===== src/rtl/serial_loader_if.sv =====
// ----------------------------------------------------------------------------
// serial_loader_if -- word handshake between serial_loader and its consumer.
//
//   word_valid  producer -> consumer  assembled word pair is presented
//   word_ready  consumer -> producer  consumer accepts the presented word
//   word_addr   producer -> consumer  0-based word index (ADDR_W bits)
//   pix_word    producer -> consumer  assembled pixel byte
//   wgt_word    producer -> consumer  assembled weight byte
//
// A transfer happens on a rising clock edge with word_valid && word_ready.
// ----------------------------------------------------------------------------
interface serial_loader_if #(
    parameter int ADDR_W = 7
);
    logic              word_valid;
    logic              word_ready;
    logic [ADDR_W-1:0] word_addr;
    logic [7:0]        pix_word;
    logic [7:0]        wgt_word;

    modport master (
        output word_valid,
        output word_addr,
        output pix_word,
        output wgt_word,
        input  word_ready
    );

    modport slave (
        input  word_valid,
        input  word_addr,
        input  pix_word,
        input  wgt_word,
        output word_ready
    );
endinterface


===== src/rtl/serial_loader.sv =====
// ----------------------------------------------------------------------------
// serial_loader -- assembles a serial stream of (pixel, weight) bit pairs into
// byte-wide words and hands them to a consumer over a valid/ready interface.
//
// Ports:
//   clk, reset_n       single clock, asynchronous active-low reset
//   sync_in_p/w        synchronized pixel / weight bit
//   sync_in_en         synchronized load strobe; each rising edge = one pair
//   wb (master)        word_valid/word_ready/word_addr/pix_word/wgt_word
//   done               high once all TOTAL_BITS pairs are in and the final
//                      word has left the output register
//   overrun            sticky: a completed word was dropped because the
//                      previous one was still waiting
//   match_cnt          XNOR popcount of accepted pairs
//
// Build option: define LOADER_XNOR_CNT_EN to build the match counter;
// otherwise match_cnt is tied to 0.
// ----------------------------------------------------------------------------
module serial_loader #(
    parameter int TOTAL_BITS = 784,
    parameter int ADDR_W     = 7
) (
    input  logic            clk,
    input  logic            reset_n,
    input  logic            sync_in_p,
    input  logic            sync_in_w,
    input  logic            sync_in_en,
    serial_loader_if.master wb,
    output logic            done,
    output logic            overrun,
    output logic [9:0]      match_cnt
);

    // Bit counter must hold TOTAL_BITS-1 and expose a 3-bit in-word position.
    localparam int CNT_W = ($clog2(TOTAL_BITS + 1) < 3) ? 3 : $clog2(TOTAL_BITS + 1);

    typedef enum logic [1:0] {
        ST_LOAD  = 2'd0,
        ST_DRAIN = 2'd1,
        ST_DONE  = 2'd2
    } state_t;

    state_t            state_q, state_d;
    logic              en_q;
    logic [CNT_W-1:0]  bit_cnt;
    logic [7:0]        pix_sr, wgt_sr;
    logic [ADDR_W-1:0] wr_idx;
    logic              valid_q;
    logic [7:0]        pix_q, wgt_q;
    logic [ADDR_W-1:0] addr_q;
    logic              overrun_q;

    logic              strobe, take, last_bit, word_done, xfer, can_load;
    logic [7:0]        pix_nxt, wgt_nxt;
    logic [2:0]        algn_sh;

    // Rising-edge detect on the load strobe; data is sampled in the same cycle.
    assign strobe    = sync_in_en & ~en_q;
    assign take      = strobe && (state_q == ST_LOAD);
    assign pix_nxt   = {pix_sr[6:0], sync_in_p};
    assign wgt_nxt   = {wgt_sr[6:0], sync_in_w};
    assign last_bit  = (bit_cnt == CNT_W'(TOTAL_BITS - 1));
    assign word_done = take && ((bit_cnt[2:0] == 3'd7) || last_bit);
    assign xfer      = valid_q && wb.word_ready;
    assign can_load  = !valid_q || xfer;
    // A short final word holds its bits in the low end of the shift register;
    // shift them up so the word is left-aligned and zero-filled. For a full
    // word this is zero. Stale bits from the previous word fall off the top.
    assign algn_sh   = 3'd7 - bit_cnt[2:0];

    // ---------------------------------------------------------------- FSM
    always_ff @(posedge clk or negedge reset_n) begin
        if (!reset_n) state_q <= ST_LOAD;
        else          state_q <= state_d;
    end

    always_comb begin
        state_d = state_q;
        case (state_q)
            ST_LOAD:  if (take && last_bit) state_d = ST_DRAIN;
            ST_DRAIN: if (can_load)         state_d = ST_DONE;
            ST_DONE:  state_d = ST_DONE;    // only reset leaves DONE
            default:  state_d = ST_LOAD;
        endcase
    end

    // ----------------------------------------------------------- datapath
    always_ff @(posedge clk or negedge reset_n) begin
        if (!reset_n) begin
            en_q      <= 1'b0;
            bit_cnt   <= '0;
            pix_sr    <= '0;
            wgt_sr    <= '0;
            wr_idx    <= '0;
            valid_q   <= 1'b0;
            pix_q     <= '0;
            wgt_q     <= '0;
            addr_q    <= '0;
            overrun_q <= 1'b0;
        end else begin
            en_q <= sync_in_en;

            if (take) begin
                pix_sr  <= pix_nxt;
                wgt_sr  <= wgt_nxt;
                bit_cnt <= bit_cnt + CNT_W'(1);
            end

            if (word_done) begin
                // The write index advances even when the word is dropped so
                // later words keep their true position in the image.
                wr_idx <= wr_idx + ADDR_W'(1);
                if (can_load) begin
                    pix_q   <= pix_nxt << algn_sh;
                    wgt_q   <= wgt_nxt << algn_sh;
                    addr_q  <= wr_idx;
                    valid_q <= 1'b1;
                end else begin
                    overrun_q <= 1'b1;
                end
            end else if (xfer) begin
                valid_q <= 1'b0;
            end
        end
    end

`ifdef LOADER_XNOR_CNT_EN
    logic [9:0] match_q;

    // Counts only pairs accepted in LOAD, so it freezes from DRAIN onward.
    always_ff @(posedge clk or negedge reset_n) begin
        if (!reset_n)                          match_q <= '0;
        else if (take && (sync_in_p == sync_in_w)) match_q <= match_q + 10'd1;
    end

    assign match_cnt = match_q;
`else
    assign match_cnt = '0;
`endif

    assign wb.word_valid = valid_q;
    assign wb.pix_word   = pix_q;
    assign wb.wgt_word   = wgt_q;
    assign wb.word_addr  = addr_q;
    assign done          = (state_q == ST_DONE);
    assign overrun       = overrun_q;

endmodule


===== src/flat_wrapper.sv =====
// flat-port wrapper written by rule: the top's interface ports become plain ports
module serial_loader_flat 
#(
    parameter int TOTAL_BITS = 784,
    parameter int ADDR_W     = 7
)
  (clk, reset_n, sync_in_p, sync_in_w, sync_in_en, done, overrun, match_cnt, wb_word_valid, wb_word_addr, wb_pix_word, wb_wgt_word, wb_word_ready);
  serial_loader_if #(.ADDR_W(ADDR_W)) wb_i ();
  input  logic clk;
  input  logic reset_n;
  input  logic sync_in_p;
  input  logic sync_in_w;
  input  logic sync_in_en;
  output logic done;
  output logic overrun;
  output logic [9:0] match_cnt;
  output wire logic [$bits(wb_i.word_valid)-1:0] wb_word_valid;
  output wire logic [$bits(wb_i.word_addr)-1:0] wb_word_addr;
  output wire logic [$bits(wb_i.pix_word)-1:0] wb_pix_word;
  output wire logic [$bits(wb_i.wgt_word)-1:0] wb_wgt_word;
  input wire logic [$bits(wb_i.word_ready)-1:0] wb_word_ready;
  assign wb_word_valid = wb_i.word_valid;
  assign wb_word_addr = wb_i.word_addr;
  assign wb_pix_word = wb_i.pix_word;
  assign wb_wgt_word = wb_i.wgt_word;
  assign wb_i.word_ready = wb_word_ready;
  serial_loader #(.TOTAL_BITS(TOTAL_BITS), .ADDR_W(ADDR_W)) u_core (.clk(clk), .reset_n(reset_n), .sync_in_p(sync_in_p), .sync_in_w(sync_in_w), .sync_in_en(sync_in_en), .wb(wb_i), .done(done), .overrun(overrun), .match_cnt(match_cnt));
endmodule

===== config.mk =====
export PLATFORM = asap7
export DESIGN_NAME = serial_loader_flat
export DESIGN_NICKNAME = d
export VERILOG_FILES = /design/src/rtl/serial_loader_if.sv /design/src/rtl/serial_loader.sv /design/src/flat_wrapper.sv
export SDC_FILE = /design/constraint.sdc
export NUM_CORES = 1
export LEC_CHECK = 0
export BUFFER_PORTS_ARGS = -buffer_cell BUFx4_ASAP7_75t_R
export CORE_MARGIN = 1.2
export CORE_UTILIZATION = 46
export CORNER = TC
export CTS_BUF_LIST = BUFx16f_ASAP7_75t_R
export DETAILED_ROUTE_END_ITERATION = 16
export GPL_ROUTABILITY_DRIVEN = 0
export HOLD_SLACK_MARGIN = 8.0
export PLACE_DENSITY = 0.71
export SETUP_SLACK_MARGIN = 30.0
export SYNTH_ARGS = -nofsm -noshare
export SYNTH_HDL_FRONTEND = slang
export SYNTH_SLANG_ARGS = --single-unit

===== constraint.sdc =====
# times in ps, capacitances in fF
create_clock -name clk -period 210 [get_ports clk]
set_input_delay 21 -clock clk [delete_from_list [all_inputs] [get_ports clk]]
set_output_delay 21 -clock clk [all_outputs]
set_load 1 [all_outputs]

======== Yosys cells after proc, flatten, opt, wreduce, memory -nomap -nowiden ========
Index checks and enable logic that the tools add are counted.
word-level totals
  logic and storage cells ................. 45
  output and inout port bits .............. 36
  bits of input ports ..................... 6
  bits in registers ....................... 59
cells by class
  eq/ne operators ......................... 7
  mux-type cells .......................... 6
  add/subtract/negate cells ............... 3
  shifts and indexed selects .............. 2
  reductions and logical operators ........ 13
  bitwise gates (word level) .............. 3
operators by type and width
  kind                     count
  $shl A8 B3 Y8            2
  $add A10 B1 Y10 const B  1
  $eq A10 B10 Y1 const B   1
  $reduce_and A2 Y1        4
  $add A7 B1 Y7 const B    1
  $pmux W2 S3              1
  $logic_and A1 B1 Y1      4
  $mux W2                  2
  $ne A2 B2 Y1 const B     2
  $eq A3 B3 Y1 const B     1
  $mux W1                  3
  $sub A3 B3 Y3 const A    1
  $eq A2 B1 Y1 const B     1
  $eq A2 B2 Y1 const B     1
  $logic_not A2 Y1         1
  $logic_or A1 B1 Y1       2
  $ne A2 B1 Y1 const B     1
  $not A1 Y1               2
  $reduce_bool A2 Y1       1
  $and A1 B1 Y1            1
  $logic_not A1 Y1         1

======== Logic depth before layout (Yosys ltp) ========
Gate-level depths: netlist of run 1.
  depth in word-level cells ............... 6
  depth in mapped cells ................... 6
  depth with buffers taken out ............ 4

======== Least setup slack after synthesis of run 1 ========
OpenSTA, ideal clock, no wires.
  path kind ............................... register -> register
  start ................................... reg u_core.state_q[1]
  end ..................................... reg u_core.wr_idx[5]
  library setup time ...................... 18.9 ps
  buffers on the path ..................... 1
  cell stages (with the launch flop) ...... 6
  data arrival time ....................... 224.8 ps
  data required time ...................... 191.1 ps
  path slack .............................. -33.7 ps
  clock period less this slack ............ 243.7 ps
  cells stage by stage .................... DFFASRHQNx1 > AND4x2 > NAND2x1 > BUFx6f > OR3x1 > XOR2x2
on the way
  cells in the longest elaborated chain, start to end .. 3
ends and longest elaborated chain
  element                 line                  source
  from (decl)             serial_loader.sv:43   state_t state_q, state_d;
  from (signal assigned)  serial_loader.sv:74   else state_q <= state_d;
  $logic_not A2 Y1        serial_loader.sv:59   assign take = strobe && (state_q == ST_LOAD);
  $logic_and A1 B1 Y1     serial_loader.sv:59
  $logic_and A1 B1 Y1     serial_loader.sv:63   assign word_done = take && ((bit_cnt[2:0] == 3'd7) || last_bit);
  to (signal assigned)    serial_loader.sv:112  wr_idx <= wr_idx + ADDR_W'(1);
  to (decl)               serial_loader.sv:47   logic [ADDR_W-1:0] wr_idx;
Every way passes these cells.
A chain may end at the register's enable or synchronous reset.

======== Final worst setup path of run 1 ========
  start ................................... reg u_core.state_q[1]
  end ..................................... reg u_core.wgt_q[3] (netlist: u_core.wb.wgt_word[3])
on the way
  cells in the longest elaborated chain, start to end .. 4
ends and longest elaborated chain
  element                      line                  source
  $logic_not A2 Y1             serial_loader.sv:59
  $logic_and A1 B1 Y1          serial_loader.sv:59
  $logic_and A1 B1 Y1          serial_loader.sv:63
  $reduce_and A2 Y1 (no line)  n/a
  to (signal assigned)         serial_loader.sv:115  wgt_q <= wgt_nxt << algn_sh;
  to (decl)                    serial_loader.sv:49   logic [7:0] pix_q, wgt_q;
Every way passes these cells.

==> results of run 1 <==
-- cell usage after synthesis, types with 5 or more instances --
| cell type | n | area, um2 |
|---|---|---|
| NAND2x1 | 24 | 2.10 |
| OR5x1 | 13 | 1.52 |
| INVx1 | 42 | 1.84 |
| AO21x1 | 14 | 1.22 |
| BUFx6f | 5 | 0.729 |
| XNOR2x2 | 6 | 0.962 |
| DFFASRHQNx1 | 59 | 22.4 |
| BUFx2 | 19 | 1.39 |
| OA21x2 | 33 | 3.37 |
| AND2x2 | 12 | 1.05 |
| XOR2x2 | 7 | 1.12 |
| NOR2x1 | 10 | 0.875 |
-- repair_timing --
item / 4_1_cts / 5_1_grt
setup buffers: 8 / 0
resized for setup: 40 / 10
hold endpoints to repair: 40 / 1
pin swaps: 17 / 11
cloned: 7 / 0
endpoints found under the setup margin: 59 / 59
hold buffers: 4 / 1
-- state kept, by name, summed over array words and instances, names as in the netlist --
signal / flops
u_core.wb.word_valid: 1
u_core.wb.pix_word: 8
u_core.wb.wgt_word: 8
u_core.wgt_sr: 7
u_core.state_q: 2
u_core.bit_cnt: 10
u_core.wr_idx: 7
u_core.en_q: 1
u_core.wb.word_addr: 7
u_core.pix_sr: 7
u_core.overrun: 1
-- through the flow --
stage / instances / utilization, % / setup TNS, ps / total power, mW / hold WS [ps]
after floorplan: 349 / - / -475 / 1.01 / -0.163
after global placement: 454 / 56.9 / -728 / 1.20 / 35.3
after detailed placement: 454 / 56.9 / -881 / 1.21 / 35.5
after CTS: 489 / 64.4 / -900 / 1.72 / 8.04
after global routing: 490 / 65.2 / -1392 / 1.78 / 19.0
final: 490 / 65.2 / -1121 / 1.73 / 13.4
-- report_power, final --
| group | leakage (nW) | switching [mW] | internal, mW |
|---|---|---|---|
| clock | 5.04 | 0.163 | 0.303 |
| combinational | 32.5 | 0.299 | 0.383 |
| sequential | 10.9 | 0.0787 | 0.504 |
| total | 48.4 | 0.540 | 1.19 |
-- logic make-up after synthesis --
group	Yosys count	share of synthesized area, %
buffers and inverters	68	9.71
AO/OA/AOI/OAI	56	13.3
XOR/XNOR	15	5.73
flip-flops	59	52.6
AND/OR/NAND/NOR	82	18.4
other	2	0.206
-- how the worst max path moves through the flow --
| stage | to | slack [ps] |
|---|---|---|
| 2_1_floorplan | u_core.bit_cnt[5]$_DFFE_PN0P_ | -32 |
| 3_3_place_gp | u_core.bit_cnt[6]$_DFFE_PN0P_ | -28 |
| 3_5_place_dp | u_core.bit_cnt[6]$_DFFE_PN0P_ | -32 |
| 4_1_cts | u_core.bit_cnt[7]$_DFFE_PN0P_ | -28 |
| 5_1_grt | u_core.bit_cnt[7]$_DFFE_PN0P_ | -36 |
| 6_report | u_core.wb.wgt_word[3]$_DFFE_PN0P_ | -32 |
-- metal layers --
layer	track usage [%]	share of wire, %
M2	16.7	38
M3	14.3	49
M4	2.30	9.4
M5	2.87	3.5
M6	0	0
M7	0	0
-- final cells by class --
| type | count | area (um2) | area share, % |
|---|---|---|---|
| inverter | 43 | 1.92 | 3.27 |
| tie | 69 | 3.02 | 5.13 |
| timing repair buffer | 78 | 8.70 | 14.8 |
| tap | 70 | 2.04 | 3.47 |
| sequential | 59 | 22.4 | 38.0 |
| multi-input combinational | 155 | 17.5 | 29.7 |
| clock buffer | 9 | 2.89 | 4.90 |
| clock inverter | 7 | 0.452 | 0.768 |
==> results.md, run 1 <==
* Final setup skew at 5.15 ps
* Clk buf depth at 2
* Layout area overhead at 38.6%
* Final setup margin at -31.7 ps
* Pin count of the biggest net entering global routing at 60
* Wl on M2 at 323 um
* Startpoint Class: register
* Die Y-Extent at 12.0 um
* Fmax at 4140 MHz
* Clk Latency, worst-skew pair at 48 ps
* Rows at 35
* Total gr overflow at 0
* CTS clk-pin slew, worst paths at 10 ps
* Layout Nets at 421
* Reg2reg start: u_core.state_q[1]$_DFFE_PN0P_
* Tcrit/Tclk final at 115%
* Crit. End Element: register
* CP cell instances: BUFx3, INVx3, OR4x2, OR5x1, OAI21x1
* Final Hold Fails at 0
* Synth Cell Area at 42.5 um2
* Drt pass-1 iters at 4
* Vias in the first global route at 2771
* Lkg Pwr at 48.4 nW
* Initial Util at 47.0%
* Crit path from: u_core.state_q[1]$_DFFE_PN0P_
* Core ar. at 90.3 um2
* Antenna Nets Post-Route at 0
* Total CTS buffers at 9
* Slowest Stage Delay on Critical Path at 61 ps
* First-pass GRT wire length at 1.38 mm
* PwrDens at 29400 nW/um2
* CTS tree: done
* Library cells used by synthesis at 29
* Die Wd at 12.0 um
* Drt total wl at 847 um
* Maxcap violations at 0
* Input/output buffers at 31
* R2r setup slk at -32 ps
* CP max FO at 7
* Post-Synthesis Cells at 282
* Reg2Reg Depth at 5
* Critical path type: reg -> reg
* Die ar. at 144 um2
* Total Routing Usage GR at 7.37%
* H-tree levels at 3
* #FFs+latches synth at 59
* Post-layout min period at 242 ps
* RSZ-0062 raised after global routing: yes
* CP Depth at 5
* CTS root buf: BUFx16f
* Worst Path Required at 234 ps
* Filler Cell Count at 448
* Top delay family on crit path: simple AND/OR/NAND/NOR gates
* Post-DP HPWL at 529 um
* # diodes at 0
* Primary FF master, synth: DFFASRHQNx1
* WP data arrival at 266 ps
* Placement Setup Slack at -31.6 ps
* DR WL/cell at 1.73 um
* Max-slew headroom at the worst pin at 55.8%
* Post-route DRC at 0
* Worst-margin pin slew at 141 ps
* M4 WL post-DR at 80 um
* Final Cell Area at 58.9 um2
* Max rail drop VDD at 0.0109 V
* Status: finished, violations left
* DP Area at 51.4 um2
* Worst path bufs/invs at 2
* Share of layout cells above drive strength 1 at 41.9%
* Slowest cell on crit path: DFFASRHQNx1
* Syn Area/Cell at 0.151 um2
* R2r endpoint: u_core.wb.wgt_word[3]$_DFFE_PN0P_
* Worst Hold Class: in -> async
* DR vias/cell at 5.96
* Final setup violation count at 57
* Initial DRC count at 105
* Max-slew violations at 0
* Clk sink count at 59
* Seq/Total Area, Yosys at 52.6%
* Failing checks: negative setup slack
* Vias at 2920
* Warnings, synthesis at 1
* IO Pins at 42
* Most frequent cells in the layout: DFFASRHQNx1, TIEHIx1, INVx1, OA21x2, BUFx4
* Post-synth ARST share at 100%
* DR WL M3 at 413 um
Note: power is estimated with default switching activity, not from simulation.
==> run 2: changes to the inputs <==
Settings changed: REMOVE_ABC_BUFFERS set to 1.
==> results.md, run 2 (synthesized netlist as in run 1, its figures left out) <==
* Die ar. at 144 um2 (unchanged)
* Placement Setup Slack at -34.7 ps (was -31.6 ps)
* CTS clk-pin slew, worst paths at 10 ps (about the same)
* Post-DP HPWL at 513 um (was 529 um)
* Most frequent cells in the layout: DFFASRHQNx1, TIEHIx1, INVx1, BUFx3, OA21x2 (was DFFASRHQNx1, TIEHIx1, INVx1, OA21x2, BUFx4)
* Most flops, register: u_core.bit_cnt (unchanged)
* R2r setup slk at -33 ps (was -32 ps)
* Max rail drop VDD at 0.00862 V (was 0.0109 V)
* Multi-input gate area at 16.3 um2 (was 17.5 um2)
* Total Routing Usage GR at 6.25% (was 7.37%)
* R2r endpoint: u_core.wr_idx[6]$_DFFE_PN0P_ (was u_core.wb.wgt_word[3]$_DFFE_PN0P_)
* Total CTS buffers at 9 (unchanged)
* Max-slew headroom at the worst pin at 54.4% (was 55.8%)
* Share of layout cells above drive strength 1 at 38.8% (was 41.9%)
* Core ar. at 90.3 um2 (unchanged)
* Rows at 35 (unchanged)
* Drt total wl at 735 um (was 847 um)
* WP data arrival at 270 ps (was 266 ps)
* Final setup violation count at 54 (was 57)
* Critical path endpoint: u_core.wr_idx[6]$_DFFE_PN0P_ (was u_core.wb.wgt_word[3]$_DFFE_PN0P_)
* Fmax at 4110 MHz (was 4140 MHz)
* Setup TNS at -1004 ps (was -1121 ps)
* Slowest Stage Delay on Critical Path at 66 ps (was 61 ps)
* Worst Path Required at 237 ps (was 234 ps)
* Final Hold Fails at 0 (unchanged)
* Post-layout min period at 243 ps (was 242 ps)
* IO Pins at 42 (unchanged)
* Antenna Nets Post-Route at 0 (unchanged)
* Crit. End Element: register (unchanged)
* Clk Latency, worst-skew pair at 46 ps (was 48 ps)
* Pin count of the biggest net entering global routing at 60 (unchanged)
* Clk sink count at 59 (unchanged)
* CP max FO at 6 (was 7)
* Input/output buffers at 31 (unchanged)
* Layout Nets at 420 (was 421)
* Maxcap violations at 0 (unchanged)
* Initial Util at 47.0% (unchanged)
* Reg2reg start: u_core.state_q[1]$_DFFE_PN0P_ (unchanged)
* Failing checks: negative setup slack (unchanged)
* Die Y-Extent at 12.0 um (unchanged)
* Max reg flops at 10 (unchanged)
* Worst Hold Class: in -> async (unchanged)
* DR WL/cell at 1.51 um (was 1.73 um)
* Total gr overflow at 0 (unchanged)
* CTS root buf: BUFx16f (unchanged)
* Crit path from: u_core.state_q[1]$_DFFE_PN0P_ (unchanged)
* M3 Track Usage GR at 12.5% (was 14.3%)
* Die Wd at 12.0 um (unchanged)
* Vias in the first global route at 2652 (was 2771)
* Tcrit/Tclk final at 116% (was 115%)
* Drt pass-1 iters at 3 (was 4)
* # diodes at 0 (unchanged)
* First-pass GRT wire length at 1.19 mm (was 1.38 mm)
* Initial DRC count at 101 (was 105)
* Status: finished, violations left (unchanged)
* Hold Slack at 15.6 ps (was 13.4 ps)
* Register Area at 22.4 um2 (unchanged)
* DR vias/cell at 5.68 (was 5.96)
* Layout area overhead at 34.1% (was 38.6%)
* RSZ-0062 raised after global routing: yes (unchanged)
* Final setup margin at -33.1 ps (was -31.7 ps)
* Final setup skew at 3.68 ps (was 5.15 ps)
* Post-route DRC at 0 (unchanged)
* Slowest cell on crit path: DFFASRHQNx1 (unchanged)
* Max-slew violations at 0 (unchanged)
* H-tree levels at 3 (unchanged)
* PwrDens at 29400 nW/um2 (about the same)
* Lkg Pwr at 46.1 nW (was 48.4 nW)
* Reg2Reg Depth at 5 (unchanged)
* CP cell instances: AND4x2, NAND2x2, BUFx6f, OR4x1, XOR2x2 (was BUFx3, INVx3, OR4x2, OR5x1, OAI21x1)
* Critical path type: reg -> reg (unchanged)
* Vias at 2772 (was 2920)
* Routing usage on M2 at 13.4% (was 16.7%)
* Worst-margin pin slew at 146 ps (was 141 ps)
* Clk buf depth at 2 (unchanged)
* CTS tree: done (unchanged)
* GRT Max-Usage Layer: M2 (unchanged)
* Routing usage on M4 at 2.46% (was 2.30%)
* Filler Cell Count at 461 (was 448)
* Startpoint Class: register (unchanged)
[run 2: repair_timing]
| item | 4_1_cts | 5_1_grt |
|---|---|---|
| hold endpoints to repair | 35 | 0 |
| hold buffers | 5 | 0 |
| pin swaps | 16 | 6 |
| setup buffers | 4 | 3 |
| gates resized for setup | 15 | 6 |
| setup endpoints to repair | 59 | 59 |
[run 2: worst min-delay path by stage]
| stage | from | cells after the start | slack, ps | end |
|---|---|---|---|---|
| 2_1_floorplan | reset_n | 0 | -0.2 | u_core.bit_cnt[0]$_DFFE_PN0P_ |
| 3_3_place_gp | sync_in_en | 1 | 35 | u_core.en_q$_DFF_PN0_ |
| 3_5_place_dp | sync_in_en | 1 | 35 | u_core.en_q$_DFF_PN0_ |
| 4_1_cts | reset_n | 2 | 18 | u_core.wb.pix_word[7]$_DFFE_PN0P_ |
| 5_1_grt | reset_n | 2 | 19 | u_core.pix_sr[6]$_DFFE_PN0P_ |
| 6_report | reset_n | 2 | 16 | u_core.pix_sr[6]$_DFFE_PN0P_ |
[run 2: critical path: cells and delay by family, from the launching register on]
| kind | cells | cell delay [ps] |
|---|---|---|
| flip-flops | 1 | 66 |
| buffers and inverters | 1 | 21 |
| AND/OR/NAND/NOR | 3 | 101 |
| XOR/XNOR | 1 | 34 |
[run 2: through the flow]
| step | cell area, um2 | utilization (%) | cells | power, mW |
|---|---|---|---|---|
| finish | 57.0 | 63.1 | 488 | 1.67 |
| global route | 57.0 | 63.1 | 488 | 1.73 |
| CTS | 56.4 | 62.4 | 485 | 1.68 |
| detailed placement | 51.8 | 57.4 | 461 | 1.20 |
| global placement | 51.8 | 57.4 | 461 | 1.20 |
| floorplan | 43.2 | - | 324 | 0.962 |
[run 2: report_power, final]
part	switching (mW)	leakage [nW]	internal (mW)
Combinational	0.277	30.3	0.374
Sequential	0.0714	10.9	0.504
Clock	0.148	4.89	0.299
Total	0.497	46.1	1.18
[run 2: final cells by class]
type,instances,area share (%)
flip-flops and latches,59,39.3
multi-input cells,153,28.7
repair buffers,79,14.2
tie cells,69,5.30
clock buffers,9,5.07
well taps,70,3.58
inverters,43,3.35
clock inverters,6,0.589
[run 2: metal layers]
layer	share of wire (%)	wire (um)
M7	0	0
M2	38	281
M6	0	0
M5	3.4	25
M3	50	367
M4	8.0	59
==> run 3: changes to the inputs <==
Settings changed: CORE_MARGIN 1.2 to 2.
==> results.md, run 3 (synthesized netlist as in run 1, its figures left out) <==
* DR vias/cell at 5.97 (was 5.68)
* Die Y-Extent at 13.6 um (was 12.0 um)
* Input/output buffers at 31 (unchanged)
* CTS clk-pin slew, worst paths at 10 ps (about the same)
* Lkg Pwr at 49.8 nW (was 46.1 nW)
* Vias in the first global route at 2704 (was 2652)
* Most flops, register: u_core.bit_cnt (unchanged)
* RSZ-0062 raised after global routing: yes (unchanged)
* Crit. End Element: register (unchanged)
* Max-slew headroom at the worst pin at 56.2% (was 54.4%)
* Tcrit/Tclk final at 117% (was 116%)
* M4 WL post-DR at 79 um (was 59 um)
* Total CTS buffers at 9 (unchanged)
* Final Hold Fails at 0 (unchanged)
* Final setup skew at 5.46 ps (was 3.68 ps)
* Final setup margin at -35.5 ps (was -33.1 ps)
* Initial Util at 47.0% (unchanged)
* Register Area at 22.4 um2 (unchanged)
* # diodes at 0 (unchanged)
* Die ar. at 185 um2 (was 144 um2)
* Drt pass-1 iters at 4 (was 3)
* Max rail drop VDD at 0.0121 V (was 0.00862 V)
* DR WL M3 at 423 um (was 367 um)
* Max-slew violations at 0 (unchanged)
* Failing checks: negative setup slack (unchanged)
* Placed cells at 461 (unchanged)
* Max reg flops at 10 (unchanged)
* PwrDens at 29400 nW/um2 (about the same)
* Wl on M2 at 335 um (was 281 um)
* Layout area overhead at 40.0% (was 34.1%)
* WP data arrival at 272 ps (was 270 ps)
* Status: finished, violations left (unchanged)
* Antenna Nets Post-Route at 0 (unchanged)
* Most frequent cells in the layout: DFFASRHQNx1, TIEHIx1, INVx1, OA21x2, BUFx4 (was DFFASRHQNx1, TIEHIx1, INVx1, BUFx3, OA21x2)
* Critical path type: reg -> reg (unchanged)
* Layout Nets at 429 (was 420)
* Initial DRC count at 84 (was 101)
* Clk sink count at 59 (unchanged)
* First-pass GRT wire length at 1.33 mm (was 1.19 mm)
* Multi-input gate area at 17.0 um2 (was 16.3 um2)
* Reg2Reg Depth at 5 (unchanged)
* Post-DP HPWL at 541 um (was 513 um)
* Post-layout min period at 246 ps (was 243 ps)
* CP max FO at 4 (was 6)
* CTS tree: done (unchanged)
* Die Wd at 13.6 um (was 12.0 um)
* Total gr overflow at 0 (unchanged)
* Core ar. at 90.3 um2 (unchanged)
* Drt total wl at 866 um (was 735 um)
* Post-route DRC at 0 (unchanged)
* IO Pins at 42 (unchanged)
* Placement Setup Slack at -33.4 ps (was -34.7 ps)
* CTS root buf: BUFx16f (unchanged)
* Clk buf depth at 2 (unchanged)
* H-tree levels at 3 (unchanged)
* Share of layout cells above drive strength 1 at 41.6% (was 38.8%)
* Startpoint Class: register (unchanged)
* Worst-margin pin slew at 140 ps (was 146 ps)
* Fmax at 4070 MHz (was 4110 MHz)
* Filler Cell Count at 455 (was 461)
* DR WL/cell at 1.74 um (was 1.51 um)
* Worst Path Required at 236 ps (was 237 ps)
* Total Routing Usage GR at 5.56% (was 6.25%)
* Pin count of the biggest net entering global routing at 60 (unchanged)
* Finished Layout Cells at 498 (was 488)
* Final setup violation count at 57 (was 54)
* Rows at 35 (unchanged)
* Clk Latency, worst-skew pair at 48 ps (was 46 ps)
* Worst Hold Class: in -> async (unchanged)
* Maxcap violations at 0 (unchanged)
* Vias at 2975 (was 2772)
-- run 3: cell count changes in the layout (fill, tap and decap cells not counted), sizes merged --
| cell | before | now |
|---|---|---|
| BUF | 88 | 96 |
| INV | 49 | 50 |
| NAND2 | 24 | 25 |
-- run 3: routing by layer --
metal	part of all wire (%)	GRT usage, %
M7	0	0
M3	49	10.7
M5	3.1	1.95
M2	39	12.6
M6	0	0
M4	9.1	2.10
-- run 3: power by group --
| part | switching, mW | leakage [nW] | total (mW) | internal [mW] |
|---|---|---|---|---|
| combinational | 0.298 | 33.9 | 0.703 | 0.405 |
| sequential | 0.0793 | 10.9 | 0.584 | 0.504 |
| clock | 0.158 | 5.01 | 0.460 | 0.302 |
-- run 3: what timing repair did --
action,4_1_cts,5_1_grt
setup endpoints to repair,59,59
setup buffers,5,6
gates resized for setup,14,33
gates cloned,1,4
pin swaps,11,12
hold buffers,5,0
hold endpoints to repair,31,0
-- run 3: area by class of cell --
type                    count  area share [%]
clock buffers               9            4.85
clock inverters             7           0.735
inverters                  43            3.23
multi-input cells         154            28.5
flip-flops and latches     59            37.6
well taps                  70            3.43
tie cells                  69            5.07
repair buffers             87            16.5
-- run 3: worst max-delay path: stages, from the launching register on --
cell and delay (ps):
DFFASRHQNx1 64, AND4x2 53, BUFx6f 24, AND4x1 35
BUFx3 22, AO32x1 25
-- run 3: path summary, 6_finish.rpt --
| check | slack, ps | endpoint | start |
|---|---|---|---|
| min | 17 | u_core.wb.pix_word[5]$_DFFE_PN0P_ | reset_n |
| max | -36 | u_core.state_q[0]$_DFFE_PN0P_ | u_core.state_q[1]$_DFFE_PN0P_ |
| min in group clk | 20 | u_core.en_q$_DFF_PN0_ | sync_in_en |
| max in group asynchronous | 156 | u_core.wgt_sr[2]$_DFFE_PN0P_ | reset_n |
| max reg2reg | -36 | u_core.state_q[0]$_DFFE_PN0P_ | u_core.state_q[1]$_DFFE_PN0P_ |
| min reg2reg | 56 | u_core.overrun$_DFFE_PN0P_ | u_core.overrun$_DFFE_PN0P_ |
-- run 3: per-stage QoR --
step	TNS (ps)	utilization (%)	hold WS, ps	power (mW)	instance area [um2]
after floorplan	-4181	-	-0.163	0.962	43.2
after global placement	-772	57.5	35.3	1.21	51.9
after detailed placement	-878	57.5	35.5	1.22	51.9
after CTS	-895	63.0	19.7	1.72	56.9
after global routing	-1449	65.9	19.6	1.81	59.5
final	-1260	65.9	16.8	1.75	59.5
